==> src/rtl/uart_tx_sched.sv <==
// uart_tx_sched
//   Transmit scheduler for the board UART. Bytes written by the CPU I/O path
//   are queued in a circular FIFO. The scheduler pops them one at a time and
//   presents each byte on uart_txd_data with a one-cycle uart_transmit pulse.
//   It then waits for uart_txd_done, plus an optional idle gap, before it
//   starts the next byte. A watchdog aborts a byte whose done never arrives.
//
// Parameters
//   DEPTH_LOG2  FIFO depth = 2**DEPTH_LOG2 bytes
//   GAP_CYCLES  idle cycles inserted after each byte completes
//   TIMEOUT     max cycles spent waiting for done; 0 disables the watchdog
//
// Ports
//   clk, rst       clock; asynchronous active-high reset
//   wr_en/wr_data  push strobe and byte from the io write decode
//   flush          drop every queued byte (a byte in flight still completes)
//   clr_flags      clear the sticky overflow/timeout_err flags
//   uart_txd_done  pulse from the transmitter: current byte finished
//   uart_txd_data  byte presented to the transmitter, held until the next pop
//   uart_transmit  one-cycle start pulse to the transmitter
//   level          bytes queued, excluding the byte in flight
//   full, empty    level == depth, level == 0
//   busy           a byte is in flight or bytes are queued
//   overflow       sticky: a write was dropped because the FIFO was full
//   timeout_err    sticky: the watchdog aborted a byte
//
// Every output is a flop. full/empty/busy are registered from the next-state
// values, so they track level and state on the same edge.

module uart_tx_sched #(
  parameter int DEPTH_LOG2 = 4,
  parameter int GAP_CYCLES = 0,
  parameter int TIMEOUT    = 65535
) (
  input  logic                clk,
  input  logic                rst,
  input  logic                wr_en,
  input  logic [7:0]          wr_data,
  input  logic                flush,
  input  logic                clr_flags,
  input  logic                uart_txd_done,
  output logic [7:0]          uart_txd_data,
  output logic                uart_transmit,
  output logic [DEPTH_LOG2:0] level,
  output logic                full,
  output logic                empty,
  output logic                busy,
  output logic                overflow,
  output logic                timeout_err
);

  localparam int DEPTH = 1 << DEPTH_LOG2;
  // wait_cnt only needs to reach TIMEOUT-1, and gap_cnt only GAP_CYCLES-1.
  localparam int WCW = (TIMEOUT < 2) ? 1 : $clog2(TIMEOUT);
  localparam int GCW = (GAP_CYCLES < 2) ? 1 : $clog2(GAP_CYCLES);

  localparam logic [DEPTH_LOG2:0] LVL_FULL  = (DEPTH_LOG2+1)'(DEPTH);
  localparam logic [WCW-1:0]      WAIT_LAST = WCW'((TIMEOUT > 0) ? TIMEOUT - 1 : 0);
  localparam logic [GCW-1:0]      GAP_LAST  = GCW'((GAP_CYCLES > 0) ? GAP_CYCLES - 1 : 0);
  localparam bit                  WDOG_EN   = (TIMEOUT > 0);
  localparam bit                  GAP_EN    = (GAP_CYCLES > 0);

  localparam logic [1:0] S_IDLE  = 2'd0;
  localparam logic [1:0] S_START = 2'd1;
  localparam logic [1:0] S_WAIT  = 2'd2;
  localparam logic [1:0] S_GAP   = 2'd3;

  logic [7:0]            mem [DEPTH];
  logic [DEPTH_LOG2-1:0] wp, rp, wp_nxt, rp_nxt;
  logic [DEPTH_LOG2:0]   level_nxt;
  logic [1:0]            state, state_nxt;
  logic [WCW-1:0]        wait_cnt, wait_nxt;
  logic [GCW-1:0]        gap_cnt, gap_nxt;
  logic [7:0]            data_nxt;
  logic                  xmit_nxt, ovf_nxt, tmo_nxt;
  logic                  push, pop, wait_exit, wdog_hit;

  always_comb begin
    state_nxt = state;
    wp_nxt    = wp;
    rp_nxt    = rp;
    level_nxt = level;
    data_nxt  = uart_txd_data;
    xmit_nxt  = 1'b0;
    wait_nxt  = wait_cnt;
    gap_nxt   = gap_cnt;
    ovf_nxt   = overflow;
    tmo_nxt   = timeout_err;
    pop       = 1'b0;
    wait_exit = 1'b0;
    wdog_hit  = 1'b0;

    // full here is the pre-edge value, so a pop on the same edge does not
    // rescue a write that arrived while the FIFO was full.
    push = wr_en && !full && !flush;

    // Clear first so a simultaneous set event overrides it.
    if (clr_flags) begin
      ovf_nxt = 1'b0;
      tmo_nxt = 1'b0;
    end
    if (wr_en && full) ovf_nxt = 1'b1;

    case (state)
      S_IDLE: begin
        if (!empty && !flush) begin
          pop       = 1'b1;
          data_nxt  = mem[rp];
          xmit_nxt  = 1'b1;
          state_nxt = S_START;
        end
      end
      S_START: begin
        wait_nxt  = '0;
        state_nxt = S_WAIT;
      end
      S_WAIT: begin
        // A done pulse on the watchdog's last cycle counts as a normal finish.
        wdog_hit  = WDOG_EN && (wait_cnt == WAIT_LAST) && !uart_txd_done;
        wait_exit = uart_txd_done || wdog_hit;
        if (wdog_hit) tmo_nxt = 1'b1;
        if (wait_exit) begin
          if (GAP_EN) begin
            gap_nxt   = '0;
            state_nxt = S_GAP;
          end else begin
            state_nxt = S_IDLE;
          end
        end else begin
          wait_nxt = wait_cnt + 1'b1;
        end
      end
      S_GAP: begin
        if (gap_cnt == GAP_LAST) state_nxt = S_IDLE;
        else                     gap_nxt   = gap_cnt + 1'b1;
      end
      default: state_nxt = S_IDLE;
    endcase

    if (flush) begin
      wp_nxt    = '0;
      rp_nxt    = '0;
      level_nxt = '0;
    end else begin
      if (push) wp_nxt = wp + 1'b1;
      if (pop)  rp_nxt = rp + 1'b1;
      if (push && !pop)      level_nxt = level + 1'b1;
      else if (pop && !push) level_nxt = level - 1'b1;
    end
  end

  // Storage has no reset; pointers and level define what is valid.
  always_ff @(posedge clk) begin
    if (push) mem[wp] <= wr_data;
  end

  always_ff @(posedge clk or posedge rst) begin
    if (rst) begin
      state         <= S_IDLE;
      wp            <= '0;
      rp            <= '0;
      level         <= '0;
      full          <= 1'b0;
      empty         <= 1'b1;
      busy          <= 1'b0;
      uart_txd_data <= 8'h00;
      uart_transmit <= 1'b0;
      wait_cnt      <= '0;
      gap_cnt       <= '0;
      overflow      <= 1'b0;
      timeout_err   <= 1'b0;
    end else begin
      state         <= state_nxt;
      wp            <= wp_nxt;
      rp            <= rp_nxt;
      level         <= level_nxt;
      full          <= (level_nxt == LVL_FULL);
      empty         <= (level_nxt == '0);
      busy          <= (state_nxt != S_IDLE) || (level_nxt != '0);
      uart_txd_data <= data_nxt;
      uart_transmit <= xmit_nxt;
      wait_cnt      <= wait_nxt;
      gap_cnt       <= gap_nxt;
      overflow      <= ovf_nxt;
      timeout_err   <= tmo_nxt;
    end
  end

endmodule

==> config.mk <==
export PLATFORM = ihp-sg13g2
export DESIGN_NAME = uart_tx_sched
export DESIGN_NICKNAME = d
export VERILOG_FILES = /design/src/rtl/uart_tx_sched.sv
export SDC_FILE = /design/constraint.sdc
export NUM_CORES = 1
export LEC_CHECK = 0
export ABC_CLOCK_PERIOD_IN_PS = 1700
export CAP_MARGIN = 10
export CORE_MARGIN = 20
export CORE_UTILIZATION = 60
export DETAILED_ROUTE_END_ITERATION = 10
export DONT_BUFFER_PORTS = 1
export HOLD_SLACK_MARGIN = 0.15
export PLACE_DENSITY = 0.9
export SYNTH_ARGS = -nofsm -noshare
export SYNTH_HDL_FRONTEND = slang
export SYNTH_SLANG_ARGS = --single-unit
==> constraint.sdc <==
create_clock -name clk -period 1.7 [get_ports clk]
set_clock_uncertainty 0.2 [all_clocks]
set_input_delay 0.34 -clock clk [delete_from_list [all_inputs] [get_ports clk]]
set_output_delay 0.34 -clock clk [all_outputs]
set_load 0.02 [all_outputs]
==> summary.md, run 1 <==
| Metric | Value |
|---|---|
| Tap cell instance count | 0 |
| Kind of critical path | in2reg |
| H-tree depth | 5 |
| Leak | 0.496 uW |
| Final Cell Area | between 15000 and 20000 um2 |
| Core outline area | 24500 um2 |
| Final HPWL DP | 18500 um |
| Final Hold Fails | 6 |
| Startpoint of the most critical setup path | wr_en |
| Beginning of the worst hold path | flush |
| Synth top area share | 55.9% |
| First-pass GRT wire length | 50000 um |
| Number of antenna repair diodes | 0 |
| Average via count per standard cell | 6.55 |
| Antenna Violating Nets Remaining | 0 |
| Min Clock Period, post-route | 1680 ps |
| Number of CTS-inserted buffers | 49 |
| Worst Setup Start Kind | input pin |
| Maximum number of buffers from clock root to sink | 3 |
| Post-route setup TNS | 0 ps |
| Number of nets at the end of the flow | 978 |
| Synth Flop Type | dfrbpq_1 |
| Violations in the final reports | negative hold slack, max-fanout violations |
| Result of the run | finished, violations left |
| Max-fanout violation count | 1 |
| Achievable clock frequency | 597 MHz |
| Total routed wire length on the Metal2 layer | 19200 um |
| Number of standard cells after synthesis | 625 |
| Post-layout total power | 12600 uW |
| Worst-margin pin slew | ~300 ps |
| Number of antenna violations at the first check in global routing | 0 |
| RSZ-0062 raised after global routing | yes |
| Commonest cells after routing, fill and taps aside | dfrbpq_1, dlygate4sd3_1, mux2_1, tiehi, buf_1 |
| Share of post-route cells with drive strength above 1 | around 11% |
| MaxCap Viol Count | 0 |
| Share of synthesized area occupied by flip-flops and latches | 55.9% |
| Worst vdd ir | about 0.005 V |
| Minimum hold slack | -184 ps |
| Avg WL per Cell | 35.3 um |
| CTS root buf | buf_8 |
| Clock-pin slew reported for the worst setup and hold paths after clock tree synthesis | 30 ps |
| Layout-stage area growth over the synthesis result | 32.3% |
| Die Area | roughly 39000 um2 |
| Metal3 Wirelength | about 13000 um |
| Total track usage | between 10% and 20% |
| Cell area power density | 631 nW/um2 |
| Category of the worst setup path capture point | register |
| Synthesized flop and latch total | about 170 |
| Vertical die dimension | 198 um |
| Wire length on Metal4 | 1830 um |
| Aggregate routed wire length | 34400 um |
| Horizontal die dimension | 198 um |
| Data required time of the worst path | 1750 ps |
| Sum of overflow across all layers after global routing | 0 |
| Count of clock tree sinks | approximately 170 |
| Data arrival time at the worst-slack endpoint | ~1700 ps |
| Most common cell after layout, fill and taps aside | dfrbpq_1 |
| I/O pin total | 33 |
| Post-Syn Area | between 15000 and 20000 um2 |
| Number of remaining DRC errors | 0 |
| Maximum number of pins on one net before global-route repair | 21 |
| Critical R2R Launch | empty$_DFF_PP1_ |
| TritonCTS clock tree | built |
| Post-Syn Area per Cell | roughly 24 um2 |
| Top Metal Used | Metal5 |
| Maximum net fanout on the critical path | 5 |
| Detailed Route Iter0 Violations | 584 |
| Library cells used by synthesis | 37 |
| Biggest area contributors in the synthesized netlist | dfrbpq_1, mux2_1, mux4_1, buf_8, nor2_1 |
| Detailed Routing Iterations Pass 1 | 5 |
| Max transition margin | between 80% and 90% |
| Post-placement cell area | 15700 um2 |
| Part of the cycle the worst path needs | 98.6% |
| Fraction of the core area covered by cells at the end of the flow | 81.4% |
| Row count | 41 |
| Number of synthesis warnings | 1 |
| Placer Congestion | 0.489 |
| Kind of path behind the tightest hold check | in2reg |
| DR vias | 6384 |
| Latest clock arrival within the worst-skew pair | 380 ps |
| Final setup vio count | 0 |
| Initial cell density of the core | 61.6% |
| Port-buffer cells | 0 |
| Vias in the first global route | 6375 |
| Count of pins over their slew limit | 0 |
| Hold buffers post-CTS | approximately 150 |
| Dominant cell type by area after synthesis | dfrbpq_1 |
-- synthesized netlist by cell type (6+ instances only) --
cell type	instances
dfrbpq_1	172
mux2_1	136
nor2_1	37
mux4_1	31
buf_1	28
o21ai_1	21
nand3_1	20
xor2_1	18
buf_8	16
buf_2	15
nand2_1	13
a21oi_1	12
nor2_2	11
nor2b_1	10
a22oi_1	9
inv_1	9
nand2b_1	9
nand4_1	9
nand3b_1	7
xnor2_1	6
-- cell type report --
type | instances | area (um2)
timing repair buffer | 224 | 3130
tie | 128 | 929
multi-input combinational | 379 | 5810
sequential | 172 | 8430
inverter | 10 | 56.2
fill | 693 | 4550
clock buffer | 49 | 1500
clock inverter | 12 | 65.3
-- power breakdown --
part           total (uW)  internal [uW]  switching, uW
clock                4250           2820           1440
combinational        1920           1140            788
sequential           6410           6110            302
total               12600          10100           2530
-- sequential cells by signal, summed over array words and instances (netlist names) --
signal and count:
busy 1, empty 1, full 1, level 5
mem 128, overflow 1, rp 4, state 2
timeout_err 1, uart_txd_data 8, wait_cnt 16, wp 4
-- kinds of logic after synthesis --
logic type             share of synthesized area (%)
AO/OA/AOI/OAI                                   3.18
XOR/XNOR                                        2.31
buffers and inverters                           5.51
flip-flops                                      55.9
multiplexers                                    24.2
other                                         0.0482
AND/OR/NAND/NOR                                 8.81
-- per-layer routing --
metal / up-vias / global-route usage (%)
Metal1: 2950 / -
Metal2: 3134 / 31.2
Metal3: 295 / 15.8
Metal4: 5 / 0.205
Metal5: - / 0
-- critical path, cell delays in order --
cell and delay [ps]:
dlygate4sd3_1 370, nand2b_2 110, nor2_2 100, nand3b_1 260, nor2_2 240, buf_8 140
mux2_1 160
-- timing repair --
action / in CTS / in global routing
endpoints found under the hold margin: 161 / 6
gates resized for setup: 0 / 10
endpoints found under the setup margin: 0 / 46
setup buffers: 0 / 7
-- stage by stage --
stage	instances	setup slack, ps
after floorplan	752	184
after global placement	742	124
after detailed placement	742	48.7
after CTS	951	7.14
after global routing	974	-11.0
final	974	24.3
-- final timing paths --
path / to / slack (ps) / depth (start not counted)
setup / recovery: mem[9][5]$_DFFE_PP_ / 20 / 7
hold / removal: level[2]$_DFF_PP0_ / -180 / 1
setup reg to reg: uart_txd_data[2]$_DFFE_PP0P_ / 50 / 7
hold reg to reg: mem[9][7]$_DFFE_PP_ / 140 / 1
max in group asynchronous: rp[3]$_DFFE_PP0P_ / 460 / 4
min in group asynchronous: wait_cnt[4]$_DFFE_PP0P_ / 480 / 2
(Power assumes the default switching activity.)
==> inputs of run 2 (changes only) <==
--- a/config.mk
+++ b/config.mk
@@ -13,6 +13,7 @@
 export DONT_BUFFER_PORTS = 1
 export HOLD_SLACK_MARGIN = 0.15
 export PLACE_DENSITY = 0.9
+export REMOVE_ABC_BUFFERS = 1
 export SYNTH_ARGS = -nofsm -noshare
 export SYNTH_HDL_FRONTEND = slang
 export SYNTH_SLANG_ARGS = --single-unit
==> summary.md, run 2 (same netlist as run 1, synthesis figures left out) <==
| Metric | Value |
|---|---|
| Result of the run | finished, violations left |
| Violations in the final reports | negative hold slack, max-fanout violations, negative setup slack |
| MaxCap Viol Count | 0 (unchanged) |
| Worst Setup Start Kind | register |
| Port-buffer cells | 0 (unchanged) |
| Cell class contributing the biggest share of worst-path delay | buffers and inverters |
| Achievable clock frequency | 576 MHz (-3.4%) |
| Most common cell after layout, fill and taps aside | dfrbpq_1 |
| Antenna Violating Nets Remaining | 0 (unchanged) |
| Commonest cells after routing, fill and taps aside | dfrbpq_1, dlygate4sd3_1, mux2_1, tiehi, buf_1 |
| Total track usage | 12.0% (+0.63 points) |
| Die Area | 39400 um2 (unchanged) |
| Sum of overflow across all layers after global routing | 0 (unchanged) |
| Detailed Routing Iterations Pass 1 | 4 (-1) |
| Maximum number of pins on one net before global-route repair | 21 (unchanged) |
| Worst-margin pin slew | 352 ps (+43.8 ps) |
| Fraction of the core area covered by cells at the end of the flow | 81.6% (+0.19 points) |
| Number of CTS-inserted buffers | 49 (unchanged) |
| Count of pins over their slew limit | 0 (unchanged) |
| Placer Congestion | 0.507 (+3.6%) |
| Final Cell Area | 20000 um2 (+0.23%) |
| Number of remaining DRC errors | 0 (unchanged) |
| Post-route setup slack | -35.0 ps (-59.3 ps) |
| Detailed Route Iter0 Violations | 607 (+3.9%) |
| Min Clock Period, post-route | 1740 ps (+59.3 ps) |
| Aggregate routed wire length | 38000 um (+10%) |
| H-tree depth | 5 (unchanged) |
| Count of fill cells added during filler insertion | 684 (-1.3%) |
| Horizontal die dimension | 198 um (unchanged) |
| Core outline area | 24500 um2 (unchanged) |
| Number of antenna violations at the first check in global routing | 0 (unchanged) |
| Final HPWL DP | 18100 um (-1.7%) |
| Cell area power density | 639 nW/um2 (+1.2%) |
| Latest clock arrival within the worst-skew pair | 380 ps (about the same) |
| Avg WL per Cell | 38.8 um (+9.8%) |
| Number of nets at the end of the flow | 983 (+0.51%) |
| Worst-path cell with the longest stage delay | dlygate4sd3_1 |
| Max-fanout violation count | 1 (unchanged) |
| Maximum net fanout on the critical path | 6 (+1) |
| Critical path buffer and inverter count | 2 (unchanged) |
| Share of post-route cells with drive strength above 1 | 10.4% (-0.36 points) |
| Cell chain of the critical path | nor2_2, nand2_2, buf_1, dlygate4sd3_1, a22oi_1, o21ai_1 |
| Top Registers | mem x128, wait_cnt x16, uart_txd_data x8 |
| Final setup vio count | 2 (+2) |
| Category of the worst setup path capture point | register |
| Row count | 41 (unchanged) |
| Leak | 0.495 uW (-0.23%) |
| Flip-flop count of the largest register after layout | 128 (unchanged) |
| TritonCTS clock tree | built |
| Vias in the first global route | 6487 (+1.8%) |
| Kind of critical path | reg2reg |
| Minimum hold slack | -173 ps (+11.2 ps) |
| Setup slack after placement | 14.0 ps (-34.8 ps) |
| Biggest register | mem |
| Max transition margin | 86.0% (-1.7 points) |
| Average via count per standard cell | 6.92 (+5.6%) |
| Tap cell instance count | 0 (unchanged) |
| Part of the cycle the worst path needs | 102% (+3.5 points) |
| Data required time of the worst path | 1750 ps (about the same) |
| Clock-pin slew reported for the worst setup and hold paths after clock tree synthesis | 30 ps (about the same) |
| Initial cell density of the core | 61.6% (unchanged) |
| Maximum number of buffers from clock root to sink | 3 (unchanged) |
| Number of cells after detailed placement | 741 (-0.13%) |
| Count of clock tree sinks | 172 (unchanged) |
| Post-placement cell area | 15700 um2 (-0.43%) |
| DR vias | 6779 (+6.2%) |
| Vertical die dimension | 198 um (unchanged) |
| Max stage delay on crit path | 470 ps (+100 ps) |
| Final Hold Fails | 3 (-3) |
| Worst vdd ir | 0.00917 V (+79%) |
| Layout-stage area growth over the synthesis result | 32.6% |
| CTS root buf | buf_8 |
| First-pass GRT wire length | 52200 um (+4.4%) |
| Kind of path behind the tightest hold check | in2reg |
| Number of antenna repair diodes | 0 (unchanged) |
| Data arrival time at the worst-slack endpoint | 1790 ps (+60 ps) |
| Number of non-filler instances in the completed layout | 979 (+0.51%) |
| I/O pin total | 33 (unchanged) |
run 2: final cells by class:
cell class	instances	area (um2)	area share, %
inverter	10	59.9	0.300
timing repair buffer	229	3180	15.9
clock inverter	12	65.3	0.327
clock buffer	49	1500	7.53
tie	128	929	4.65
sequential	172	8430	42.2
multi-input combinational	379	5810	29.1
run 2: path summary, 6_finish.rpt:
kind / from / end / slack (ps) / cells after the start
max: state[0]$_DFF_PP0_ / uart_txd_data[3]$_DFFE_PP0P_ / -40 / 6
min: flush / level[2]$_DFF_PP0_ / -170 / 1
max reg2reg: state[0]$_DFF_PP0_ / uart_txd_data[3]$_DFFE_PP0P_ / -40 / 6
min reg2reg: mem[12][0]$_DFFE_PP_ / mem[12][0]$_DFFE_PP_ / 130 / 1
max in group asynchronous: rst / rp[0]$_DFFE_PP0P_ / 470 / 4
min in group asynchronous: rst / wait_cnt[4]$_DFFE_PP0P_ / 390 / 2
run 2: repair_timing:
item | CTS | global route
hold endpoints to repair | 160 | 6
resized for setup | 0 | 8
setup endpoints to repair | 0 | 37
hold buffers | 149 | 3
setup buffers | 0 | 9
run 2: where the power goes:
group	internal, uW	switching, uW
logic	1180	851
registers	6110	346
clock network	2820	1470
run 2: stage by stage:
stage               total power (uW)  TNS (ps)  hold slack, ps
finish                         12800     -54.2            -173
global route                   13000     -66.7            -190
CTS                            12400         0            -193
detailed placement              7840         0             110
global placement                7760         0             107
floorplan                       7490      -606            96.0
run 2: routing by layer:
layer / global-route usage, % / vias up / wire (um)
Metal1: - / 2967 / -
Metal2: 33.1 / 3357 / 20800
Metal3: 15.6 / 447 / 13700
Metal4: 1.41 / 8 / 3480
Metal5: 0 / - / 18
==> inputs of run 3 (changes only) <==
--- a/config.mk
+++ b/config.mk
@@ -6,13 +6,13 @@
 export NUM_CORES = 1
 export LEC_CHECK = 0
 export ABC_CLOCK_PERIOD_IN_PS = 1700
+export BUFFER_PORTS_ARGS = -buffer_cell sg13g2_buf_2
 export CAP_MARGIN = 10
 export CORE_MARGIN = 20
 export CORE_UTILIZATION = 60
 export DETAILED_ROUTE_END_ITERATION = 10
-export DONT_BUFFER_PORTS = 1
 export HOLD_SLACK_MARGIN = 0.15
-export PLACE_DENSITY = 0.9
+export PLACE_DENSITY = 0.91
 export REMOVE_ABC_BUFFERS = 1
 export SYNTH_ARGS = -nofsm -noshare
 export SYNTH_HDL_FRONTEND = slang
==> summary.md, run 3 (same netlist as run 1, synthesis figures left out) <==
| Metric | Value |
|---|---|
| Worst vdd ir | 0.00572 V (-38%) |
| Max stage delay on crit path | 360 ps (-110 ps) |
| Category of the worst setup path capture point | register |
| Maximum number of pins on one net before global-route repair | 17 (-19%) |
| Leak | 0.485 uW (-1.9%) |
| Cell chain of the critical path | dlygate4sd3_1, buf_2, nor4_2, nand3_1, buf_1, mux2_1 |
| Max-fanout violation count | 1 (unchanged) |
| Detailed Route Iter0 Violations | 551 (-9.2%) |
| Worst Reg2Reg Path Length in Cells | 5 (-1) |
| Number of antenna violations at the first check in global routing | 0 (unchanged) |
| Top Registers | mem x128, wait_cnt x16, uart_txd_data x8 |
| Post-route setup slack | -29.2 ps (+5.81 ps) |
| Avg WL per Cell | 37.5 um (-3.4%) |
| Worst-margin pin slew | 358 ps (+5.96 ps) |
| Antenna Violating Nets Remaining | 0 (unchanged) |
| Number of cells after detailed placement | 794 (+7.2%) |
| First-pass GRT wire length | 53100 um (+1.6%) |
| Result of the run | finished, violations left |
| Worst Setup Start Kind | input pin |
| Number of nets at the end of the flow | 998 (+1.5%) |
| H-tree depth | 5 (unchanged) |
| Placer Congestion | 0.490 (-3.4%) |
| Violations in the final reports | max-fanout violations, negative setup slack |
| Min Clock Period, post-route | 1730 ps (-5.81 ps) |
| Number of remaining DRC errors | 0 (unchanged) |
| Achievable clock frequency | 578 MHz (+0.34%) |
| Post-layout total power | 12600 uW (-1.0%) |
| Cell class contributing the biggest share of worst-path delay | buffers and inverters |
| Number of antenna repair diodes | 0 (unchanged) |
| CTS root buf | buf_8 |
| Count of fill cells added during filler insertion | 705 (+3.1%) |
| Worst-path cell with the longest stage delay | dlygate4sd3_1 |
| Vertical die dimension | 198 um (unchanged) |
| MaxCap Viol Count | 0 (unchanged) |
| Count of clock tree sinks | 172 (unchanged) |
| Data required time of the worst path | 1750 ps (about the same) |
| Commonest cells after routing, fill and taps aside | dfrbpq_1, mux2_1, dlygate4sd3_1, tiehi, buf_1 |
| Max transition margin | 85.7% (-0.24 points) |
| Kind of path behind the tightest hold check | reg2reg |
| Count of pins over their slew limit | 0 (unchanged) |
| Number of logic stages on the critical path including buffering | 6 (unchanged) |
| Number of CTS-inserted buffers | 49 (unchanged) |
| TritonCTS clock tree | built |
| Detailed Routing Iterations Pass 1 | 4 (unchanged) |
| Critical path buffer and inverter count | 3 (+1) |
| Sum of overflow across all layers after global routing | 0 (unchanged) |
| Row count | 41 (unchanged) |
| Final Hold Fails | 0 (-3) |
| Crit Reg-Reg Endpoint | mem[12][7]$_DFFE_PP_ |
| Initial cell density of the core | 61.6% (unchanged) |
| Most common cell after layout, fill and taps aside | dfrbpq_1 |
| Flip-flop count of the largest register after layout | 128 (unchanged) |
| Final setup vio count | 3 (+1) |
| Port-buffer cells | 32 (+32) |
| Clock-pin slew reported for the worst setup and hold paths after clock tree synthesis | 30 ps (about the same) |
| Hold Path Depth | 2 (+1) |
| Share of post-route cells with drive strength above 1 | 13.7% (+3.3 points) |
| Final HPWL DP | 19100 um (+5.1%) |
| Post-route setup TNS | -34.5 ps (+19.8 ps) |
| Latest clock arrival within the worst-skew pair | 370 ps (about the same) |
| Critical R2R Launch | full$_DFF_PP0_ |
| Die Area | 39400 um2 (unchanged) |
| Horizontal die dimension | 198 um (unchanged) |
| Cell area power density | 629 nW/um2 (-1.6%) |
| Core outline area | 24500 um2 (unchanged) |
| Aggregate routed wire length | 37300 um (-2.0%) |
| DR vias | 6782 (+0.044%) |
| Tap cell instance count | 0 (unchanged) |
| Data arrival time at the worst-slack endpoint | 1780 ps (about the same) |
| Maximum net fanout on the critical path | 7 (+1) |
| Biggest register | mem |
| Total track usage | 12.2% (+0.22 points) |
| Number of non-filler instances in the completed layout | 994 (+1.5%) |
| I/O pin total | 33 (unchanged) |
| Startpoint of the most critical setup path | flush |
| Part of the cycle the worst path needs | 102% (-0.34 points) |
| Kind of critical path | in2reg |
| Average via count per standard cell | 6.82 (-1.5%) |
| Maximum number of buffers from clock root to sink | 3 (unchanged) |
| Minimum hold slack | 151 ps (+324 ps) |
| End point of the worst hold path | wait_cnt[6]$_DFFE_PP0P_ |
| Layout-stage area growth over the synthesis result | 33.3% |
| Beginning of the worst hold path | wait_cnt[6]$_DFFE_PP0P_ |
| Reg2reg setup slack | 50 ps (+90 ps) |
| Vias in the first global route | 6654 (+2.6%) |
[run 3: cell types whose count changed in the layout (fill, tap and decap cells not counted), moves of 2 or more]
cell	delta
dlygate4sd3_1	-17
buf_2	+27
buf_1	-3
buf_8	+6
buf_4	+2
[run 3: how the worst max path moves through the flow]
stage                                               to  slack, ps
after floorplan           uart_txd_data[7]$_DFFE_PP0P_       -140
after global placement             mem[2][1]$_DFFE_PP_        100
after detailed placement           mem[9][2]$_DFFE_PP_          7
after CTS                      wait_cnt[5]$_DFFE_PP0P_         30
after global routing              mem[12][7]$_DFFE_PP_        -40
final                             mem[12][7]$_DFFE_PP_        -30
[run 3: layout make-up]
class                      count  area [um2]  area share (%)
sequential                   172        8430            42.0
multi-input combinational    379        5810            28.9
timing repair buffer         244        3290            16.4
clock buffer                  49        1500            7.49
tie                          128         929            4.63
clock inverter                12        65.3           0.325
inverter                      10        56.2           0.280
[run 3: power by group]
group / total, uW / internal, uW / switching (uW)
sequential: 6370 / 6110 / 269
clock: 4240 / 2810 / 1430
combinational: 2020 / 1130 / 881
total: 12600 / 10100 / 2580
[run 3: worst min-delay path, delay by kind of cell, from the launching register on]
| kind | cells | cell delay, ps |
|---|---|---|
| simple gates | 1 | 70 |
| flops | 1 | 200 |
| compound gates | 1 | 40 |
[run 3: per-layer routing]
layer	GRT usage [%]	vias up	wire, um
Metal3	15.9	418	13700
Metal2	33.7	3360	20200
Metal4	1.52	4	3410
Metal1	-	3000	-
Metal5	0	-	29
[run 3: metrics by stage]
stage	util, %	cell area, um2	setup WS, ps
final	82.1	20100	-29.2
after CTS	81.7	20000	27.0
after global routing	82.1	20100	-38.0
after global placement	66.2	16200	100
after detailed placement	66.2	16200	7.11
after floorplan	-	15200	-140
[run 3: what timing repair did]
item                                    CTS  global route
hold endpoints to repair                141             0
hold buffers                            135             0
setup buffers                             0             4
endpoints found under the setup margin    0            32
gates resized for setup                   0             6
